--- src/rtl/spi_config_pkg.sv ---
// Shared opcodes and FSM encoding for the SPI configuration port.
// Pure declarations, no logic.
package spi_config_pkg;

  localparam logic [7:0] OP_WRITE     = 8'h02;
  localparam logic [7:0] OP_READ      = 8'h03;
  localparam logic [7:0] OP_STATUS    = 8'h05;
  localparam logic [7:0] OP_SET_FLAGS = 8'h20;
  localparam logic [7:0] OP_CLR_FLAGS = 8'h21;

  typedef enum logic [3:0] {
    ST_IDLE,
    ST_ADDR_H,
    ST_ADDR_L,
    ST_WDATA,
    ST_RDUMMY,
    ST_RDATA,
    ST_MASK,
    ST_STATUS_OUT,
    ST_IGNORE
  } state_e;

endpackage

--- src/rtl/spi_config_port_spi_byte_shifter.sv ---
// SPI byte shifter: MSB-first RX with byte_vld on the 8th SS-low edge, TX with parallel load.
// SS high clears both shift registers and the bit counter; no backpressure (the host owns SCLK).
module spi_byte_shifter (
  input  logic       clk_i,
  input  logic       rst_ni,
  input  logic       ss_i,
  input  logic       mosi_i,
  input  logic       tx_load_i,
  input  logic [7:0] tx_data_i,
  output logic       byte_vld_o,
  output logic [7:0] rx_byte_o,
  output logic       miso_o
);

  logic [2:0] bit_cnt_q;
  logic [6:0] rx_q;
  logic [7:0] tx_q;

  always_ff @(posedge clk_i or negedge rst_ni) begin
    if (!rst_ni) begin
      bit_cnt_q <= 3'd0;
      rx_q      <= 7'd0;
      tx_q      <= 8'd0;
    end else if (ss_i) begin
      bit_cnt_q <= 3'd0;
      rx_q      <= 7'd0;
      tx_q      <= 8'd0;
    end else begin
      bit_cnt_q <= bit_cnt_q + 3'd1;
      rx_q      <= {rx_q[5:0], mosi_i};
      // A load lands on the edge that completes a byte, so its MSB is on MISO for the next bit.
      tx_q      <= tx_load_i ? tx_data_i : {tx_q[6:0], 1'b0};
    end
  end

  assign byte_vld_o = !ss_i && (bit_cnt_q == 3'd7);
  assign rx_byte_o  = {rx_q, mosi_i};
  assign miso_o     = tx_q[7];

endmodule

--- src/rtl/spi_config_port.sv ---
// SPI slave front-end to a byte-wide config memory and ready flags; writes visible one edge after the last bit.
// Burst read/write with wrapping auto-increment, flag set/clear by mask, status readback; no backpressure.
module spi_config_port
  import spi_config_pkg::*;
#(
  parameter  int MEM_DEPTH = 128,
  parameter  int NUM_FLAGS = 3,
  localparam int ADDR_W    = $clog2(MEM_DEPTH)
) (
  input  logic                   SCLK,
  input  logic                   RESET_N,
  input  logic                   SS,
  input  logic                   MOSI,
  output logic                   MISO,
  output logic [NUM_FLAGS-1:0]   flags_out,
  output logic [MEM_DEPTH*8-1:0] all_data_out,
  output logic                   wr_pulse,
  output logic [ADDR_W-1:0]      wr_addr,
  output logic                   busy
);

  state_e                 state_q, state_d;
  logic [ADDR_W-1:0]      addr_q, addr_d, addr_inc, rd_addr;
  logic [7:0]             addr_h_q, addr_h_d;
  logic [7:0]             op_q, op_d;
  logic [NUM_FLAGS-1:0]   flags_q, flags_d;
  logic [MEM_DEPTH*8-1:0] mem_q;
  logic                   mem_we;
  logic                   wr_pulse_q, wr_pulse_d;
  logic [ADDR_W-1:0]      wr_addr_q, wr_addr_d;
  logic                   busy_q;
  logic                   tx_load;
  logic [7:0]             tx_data, rd_data;
  logic                   byte_vld;
  logic [7:0]             rx_byte;

  function automatic logic in_range(input logic [ADDR_W-1:0] a);
    return 32'(a) < 32'(MEM_DEPTH);
  endfunction

  spi_byte_shifter u_shifter (
    .clk_i      (SCLK),
    .rst_ni     (RESET_N),
    .ss_i       (SS),
    .mosi_i     (MOSI),
    .tx_load_i  (tx_load),
    .tx_data_i  (tx_data),
    .byte_vld_o (byte_vld),
    .rx_byte_o  (rx_byte),
    .miso_o     (MISO)
  );

  // Addresses above MEM_DEPTH-1 (non-power-of-two depth) roll over through the natural ADDR_W overflow.
  assign addr_inc = (32'(addr_q) == 32'(MEM_DEPTH - 1)) ? '0 : addr_q + ADDR_W'(1);
  assign rd_addr  = (state_q == ST_RDATA) ? addr_inc : addr_q;
  assign rd_data  = in_range(rd_addr) ? mem_q[{rd_addr, 3'b000} +: 8] : 8'h00;

  always_comb begin
    state_d    = state_q;
    addr_d     = addr_q;
    addr_h_d   = addr_h_q;
    op_d       = op_q;
    flags_d    = flags_q;
    mem_we     = 1'b0;
    wr_pulse_d = 1'b0;
    wr_addr_d  = wr_addr_q;
    tx_load    = 1'b0;
    tx_data    = 8'h00;
    if (SS) begin
      state_d = ST_IDLE;
    end else if (byte_vld) begin
      case (state_q)
        ST_IDLE: begin
          op_d = rx_byte;
          case (rx_byte)
            OP_WRITE, OP_READ:         state_d = ST_ADDR_H;
            OP_SET_FLAGS, OP_CLR_FLAGS: state_d = ST_MASK;
            OP_STATUS: begin
              state_d = ST_STATUS_OUT;
              tx_load = 1'b1;
              tx_data = 8'(flags_q);
            end
            default:                   state_d = ST_IGNORE;
          endcase
        end
        ST_ADDR_H: begin
          addr_h_d = rx_byte;
          state_d  = ST_ADDR_L;
        end
        ST_ADDR_L: begin
          addr_d  = ADDR_W'({addr_h_q, rx_byte});
          state_d = (op_q == OP_READ) ? ST_RDUMMY : ST_WDATA;
        end
        ST_WDATA: begin
          if (in_range(addr_q)) begin
            mem_we     = 1'b1;
            wr_pulse_d = 1'b1;
            wr_addr_d  = addr_q;
          end
          addr_d = addr_inc;
        end
        ST_RDUMMY: begin
          tx_load = 1'b1;
          tx_data = rd_data;
          state_d = ST_RDATA;
        end
        ST_RDATA: begin
          addr_d  = addr_inc;
          tx_load = 1'b1;
          tx_data = rd_data;
        end
        ST_MASK: begin
          if (op_q == OP_SET_FLAGS) flags_d = flags_q | rx_byte[NUM_FLAGS-1:0];
          else                      flags_d = flags_q & ~rx_byte[NUM_FLAGS-1:0];
          state_d = ST_IGNORE;
        end
        ST_STATUS_OUT: state_d = ST_IGNORE;
        default:       state_d = state_q;
      endcase
    end
  end

  always_ff @(posedge SCLK or negedge RESET_N) begin
    if (!RESET_N) begin
      state_q    <= ST_IDLE;
      addr_q     <= '0;
      addr_h_q   <= 8'h00;
      op_q       <= 8'h00;
      flags_q    <= '0;
      mem_q      <= '0;
      wr_pulse_q <= 1'b0;
      wr_addr_q  <= '0;
      busy_q     <= 1'b0;
    end else begin
      state_q    <= state_d;
      addr_q     <= addr_d;
      addr_h_q   <= addr_h_d;
      op_q       <= op_d;
      flags_q    <= flags_d;
      wr_pulse_q <= wr_pulse_d;
      wr_addr_q  <= wr_addr_d;
      busy_q     <= ~SS;
      if (mem_we) mem_q[{addr_q, 3'b000} +: 8] <= rx_byte;
    end
  end

  assign flags_out    = flags_q;
  assign all_data_out = mem_q;
  assign wr_pulse     = wr_pulse_q;
  assign wr_addr      = wr_addr_q;
  assign busy         = busy_q;

endmodule

--- config.mk ---
export PLATFORM = ihp-sg13g2
export DESIGN_NAME = spi_config_port
export DESIGN_NICKNAME = d
export VERILOG_FILES = /design/src/rtl/spi_config_pkg.sv /design/src/rtl/spi_config_port_spi_byte_shifter.sv /design/src/rtl/spi_config_port.sv
export SDC_FILE = /design/constraint.sdc
export NUM_CORES = 2
export LEC_CHECK = 0
export ABC_AREA = 1
export BUFFER_PORTS_ARGS = -buffer_cell sg13g2_buf_2
export CAP_MARGIN = 5
export CORE_MARGIN = 20
export CORE_UTILIZATION = 57
export DETAILED_ROUTE_END_ITERATION = 6
export PLACE_DENSITY = 0.84
export SETUP_SLACK_MARGIN = 0.4
export SLEW_MARGIN = 5
export SYNTH_ARGS = -nofsm -noshare
export SYNTH_HDL_FRONTEND = slang
export SYNTH_SLANG_ARGS = --single-unit
--- constraint.sdc ---
create_clock -name SCLK -period 2.5 [get_ports SCLK]
set_input_delay 0.125 -clock SCLK [delete_from_list [all_inputs] [get_ports SCLK]]
set_output_delay 0.125 -clock SCLK [all_outputs]
set_load 0.01 [all_outputs]
# Word-level counts from Yosys, hierarchy flattened
# Index checks and enable logic that the tools add are counted.
# classes
reduce_logical,16
mux,24
n_eq_ne,16
addsub,3
n_bitwise,4
n_shift,3
# ops
op,count
$bwmux W1024,1
$shift A8 B12 Y1024 const A,1
$shiftx A1024 B11 Y8,1
$shiftx A8 B12 Y1024,1
$eq A8 B2 Y1 const B,3
$eq A8 B6 Y1 const B,3
$mux W8,3
$mux W7,3
$pmux W4 S5,1
$eq A4 B3 Y1 const B,4
$pmux W8 S2,1
$pmux W7 S2,1
$mux W3,4
$neg A10 Y12,1
$pmux W4 S3,1
$reduce_and A3 Y1,4
$reduce_or A2 Y1,5
$eq A4 B2 Y1 const B,2
$eq A8 B3 Y1 const B,1
$mux W4,2
$add A7 B1 Y7 const B,1
$eq A7 B7 Y1 const B,1
$mux W1,6
$reduce_bool A6 Y1,1
13 further kinds,14
# totals
regBits,1073
inputBits,4

# Logic depth before layout (Yosys ltp)
# logic_depth
depth_word,8
ltp_mapped,22
ltp_nobuf,18

# Hierarchy
# A second synthesis with hierarchy kept.
# unflattened
hier_cells,6588
hier_area_um2,103652.7
# by_module_without_submodules
mod,instances,area_each_um2,cells_per_inst,seq_area_each_um2
spi_config_port,1,102335.4,6527,51683.2
spi_byte_shifter,1,1317.3,61,881.8

# Least setup slack after synthesis
# No wires, ideal clock.
# synth_path
path_type,register to register
startpoint,register addr_q[2]
endpoint,register mem_q[824] (netlist: all_data_out[824])
period_less_slack_ps,1763
stages_incl_launch_ff,21
t_required_ps,2381
path_slack_ps,737
arrival_time_ps,1644
cell_sequence,dfrbpq_1 buf_16 inv_8 nand3_1 buf_4 nor2_2 nand2_2 nor2_2 inv_4 nor2_2 buf_8 nor2_2 buf_8 nor2_2 buf_8 buf_16 buf_16 nand2_2 buf_8 buf_16 a21o_1
# synth_via
elab_chain_cells,3
elab_cells_between_ends,4
classes_between,add/sub: 1; shift: 2; mux: 1
# synth_lines
element,line,rtl
"start, declared",spi_config_port.sv:23,"logic [ADDR_W-1:0] addr_q, addr_d, addr_inc, rd_addr;"
"start signal, assigned",spi_config_port.sv:136,addr_q <= addr_d;
$neg A10 Y12 (*),spi_config_port.sv:143,"if (mem_we) mem_q[{addr_q, 3'b000} +: 8] <= rx_byte;"
$shiftx A8 B12 Y1024 or $shift A8 B12 Y1024 (tied branches),spi_config_port.sv:143,
$bwmux W1024 (*),spi_config_port.sv:143,
"end signal, assigned by index",spi_config_port.sv:143,
"end, declared",spi_config_port.sv:27,logic [MEM_DEPTH*8-1:0] mem_q;
# Mark *: on every way between the ends. The rest lies on a longest branch, timed or not.
# A chain may end at the register's enable or synchronous reset.

# Final worst setup path
# layout_path
startpoint,register state_q[0]
endpoint,register state_q[1]
# layout_via
elab_chain_cells,5
elab_cells_between_ends,12
classes_between,eq/ne: 5; mux: 3; reduce/logical: 4
# layout_lines
element,line,rtl
"start, declared",spi_config_port.sv:22,"state_e state_q, state_d;"
"start signal, assigned",spi_config_port.sv:135,state_q <= state_d;
$eq A4 B3 Y1,spi_config_port.sv:72,case (state_q)
$reduce_or A2 Y1 (no line),n/a,
$pmux W4 S5,spi_config_port.sv:72,
$mux W4,spi_config_port.sv:71,end else if (byte_vld) begin
$mux W4,spi_config_port.sv:69,if (SS) begin
# Parallel ways exist; a longest one is shown, timed or not. The select of a mux whose other input is x is not followed.

==> flow_metrics.py <==
metrics = {
    "job": {
        "maxCapViolations": 0,
    },
    "synth": {
        "synth_seq_area_share": 0.505,
        "cell_variety_after_synth": 34,
        "ys_warn_count": 1,
        "syn_area_mm2": 0.104,
        "syn_nets": 6528,
        "yosys_register_bits": 1073,
        "syn_avg_cell_area_um2": 16.0,
        "netlist_instances": 6524,
    },
    "sta": {
        "pins_over_their_fanout_limit": 1,
        "final_worst_setup_slack_ps": -168,
        "slew-limit-headroom": 0.775,
        "timing.final.crit_period_ps": 2670,
        "clock-skew-final_ps": 19.6,
        "final.period_utilization": 1.07,
        "final_hold_viol_count": 0,
        "tightestPinTransition_ps": 565,
        "report.final.setup_viol": 11,
        "rsz_0062_raised_after_global_routing": "true",
        "achievable-frequency_mhz": 375,
        "total_neg_setup_slack_ps": -928,
        "slew_viol_final": 0,
    },
    "clock_network": {
        "clock_tree.root_cell": "sg13g2_buf_16",
        "cts.sink_count": 1073,
        "cts_buffers": 184,
        "clock_tree_from_tritoncts": "done",
        "cts_buffer_depth": 4,
        "worst_skew_pair.late_latency_ps": 430,
        "clock_pin_slew_on_the_worst_setup_and_hold_paths_ps": 30,
        "ctsHtreeMaxLevel": 5,
    },
    "cells_and_area": {
        "leading_cell_types_in_the_layout_fill_and_taps_excluded": "sg13g2_buf_2 (1,296), sg13g2_o21ai_1 (1,217), sg13g2_nand2_1 (1,199)",
        "mostFrequentLayoutCell": "sg13g2_buf_2",
        "final_cell_area_mm2": 0.126,
        "final_layout_size_suffix_gt1_frac": 0.238,
        "nets": 8518,
        "layout.cells.non_filler": 8521,
        "layout-area-overhead-vs-synth_pct": 21.1,
        "filler_cell_count": 7944,
        "ant_diodes": 0,
        "regArea_mm2": 0.0526,
        "multi_input_area_mm2": 0.0388,
    },
    "worst_setup_path": {
        "timing.critical_path.required_ps": 2780,
        "critical_path.most_common_cell": "sg13g2_buf_1",
        "cp_peak_stage_delay_ps": 220,
        "start_kind": "flip-flop",
        "critPathMaxFanout": 3,
        "setup.worst_path.class": "flip-flop to flip-flop",
        "crit_slowest_cell": "sg13g2_dfrbpq_2",
        "worst-endpoint-arrival_ps": 2950,
        "crit_end_category": "flip-flop",
    },
    "drt": {
        "detail_route.wirelength_um": 379000,
        "via_count": 61800,
        "route.detailed.vias_per_inst": 7.25,
        "detail_route.wl_per_cell_um": 44.5,
        "detailedRoute.firstIterationViolations": 7603,
        "detail-route-antenna-nets": 0,
        "drt_first_pass_iters": 5,
        "remaining_drc_errors": 0,
    },
    "grt": {
        "first_pass_grt_wire_length_um": 504000,
        "grt_pass1_vias": 54900,
        "pin_count_of_the_biggest_net_entering_global_routing": 17,
        "number_of_antenna_violations_at_the_first_check_in_global_routing": 0,
        "global_route.usage.total": 0.211,
        "globalRoute.totalOverflow": 0,
    },
    "place": {
        "port_buffers": 1040,
        "place.gp.congestion": 0.711,
        "placed_cells_incl_taps": 8072,
        "hpwlAfterDp_um": 298000,
        "detailed_place.area_mm2": 0.112,
    },
    "floorplan": {
        "initial_standard_cell_utilization_of_the_core": 0.576,
        "floorplan.io_pins": 1041,
        "tapcell_cnt": 0,
        "fp.dieArea_mm2": 0.218,
        "dieHeight_um": 467,
        "die_x_um": 467,
        "num_rows": 112,
        "coreArea_mm2": 0.181,
    },
    "status": {
        "run_status": "finished with violations",
        "violations": "max-fanout violations, negative setup slack",
    },
    "power": {
        "pd_cells_mw_per_mm2": 335,
        "power.leakage_nw": 4460,
        "peakVddDrop_mv": 11.9,
    },
    "min_path": {
        "hold_path_class": "input port to async pin",
    },
}
cell type report:
cell class              instances  share of cell area
clock buffers                 192              0.0691
clock inverters                 1           0.0000432
inverters                     341              0.0161
multi-input cells            4455               0.308
flip-flops and latches       1073               0.417
repair buffers               2459               0.189
state kept, by name, summed over array words and instances, names as in the netlist:
name / count
wr_addr: 7
u_shifter.bit_cnt_q: 3
addr_q: 7
op_q: 8
busy: 1
wr_pulse: 1
u_shifter.rx_q: 7
state_q: 4
all_data_out: 1024
flags_out: 3
u_shifter.tx_q: 8
routing by layer:
| metal | share of wire | routed length (µm) | vias up | track usage |
|---|---|---|---|---|
| Metal5 | 0.027 | 10200 | - | 0.0168 |
| Metal4 | 0.14 | 53700 | 597 | 0.0472 |
| Metal3 | 0.42 | 160000 | 5760 | 0.323 |
| Metal2 | 0.41 | 155000 | 29000 | 0.471 |
| Metal1 | - | - | 26400 | - |
repair_timing:
item,CTS,global route
pin swaps,95,91
hold buffers,4,0
endpoints found under the hold margin,8,0
resized for setup,274,268
setup buffers,130,122
setup endpoints to repair,576,867
critical path: cells and delay by family (launching register included):
family                 cells  cell delay, ps
DFF                        1             220
buffers and inverters     29            2020
and+or+nand+nor            3             160
AOI/OAI and AO/OA          2             110
cell families (layout without fill, tap and decap cells):
logic type | count (synthesis) | in the layout | share of synthesized area
compound gates | 1595 | 1595 | 0.140
xor+xnor | 8 | 8 | 0.00112
buf+inv | 996 | 2993 | 0.128
flops | 1073 | 1073 | 0.505
simple gates | 2836 | 2836 | 0.223
mux | 16 | 16 | 0.00279
through the flow:
| step | hold WS [ps] | setup slack [ps] | utilization | total power, mW |
|---|---|---|---|---|
| final | 116 | -168 | 0.697 | 42.2 |
| after global routing | 42.7 | -319 | 0.697 | 42.7 |
| after CTS | 27.8 | 245 | 0.683 | 41.8 |
| after detailed placement | 252 | -79.5 | 0.621 | 25.3 |
| after global placement | 249 | -78.8 | 0.621 | 25.2 |
| after floorplan | 222 | 737 | - | 24.5 |
worst paths after layout:
path	startpoint	end	slack (ps)	cells after the start
max	state_q[0]	state_q[1]	-170	34
min	RESET_N	all_data_out[39]	120	2
max reg2reg	state_q[0]	state_q[1]	-170	34
min reg2reg	u_shifter.bit_cnt_q[0]	u_shifter.bit_cnt_q[0]	280	1
max in group asynchronous	RESET_N	all_data_out[69]	1480	6
min in group SCLK	u_shifter.bit_cnt_q[0]	u_shifter.bit_cnt_q[0]	280	1
cell usage after synthesis, drive strengths merged:
cell type     n  share of area
and2          7        0.00061
nor2        272          0.020
nor2b         1       0.000087
buf         655           0.11
nand4        17         0.0018
mux2         16         0.0028
o21ai      1217           0.11
a21o          6        0.00073
or2           1       0.000087
nand3       688          0.060
a22oi        22         0.0023
inv         341          0.019
nand3b       11         0.0013
nand2      1332          0.095
nand2b      445          0.039
a21oi       350          0.031
nor4          7        0.00073
nor3         53         0.0047
and3          2        0.00024
xnor2         7        0.00098
xor2          1        0.00014
dfrbpq     1073           0.51
power breakdown:
group	switching, mW	total, mW	internal (mW)
clock network	5.64	16.8	11.2
logic	1.33	2.03	0.699
registers	0.0710	23.3	23.2
Note: power is estimated with default switching activity, not from simulation.
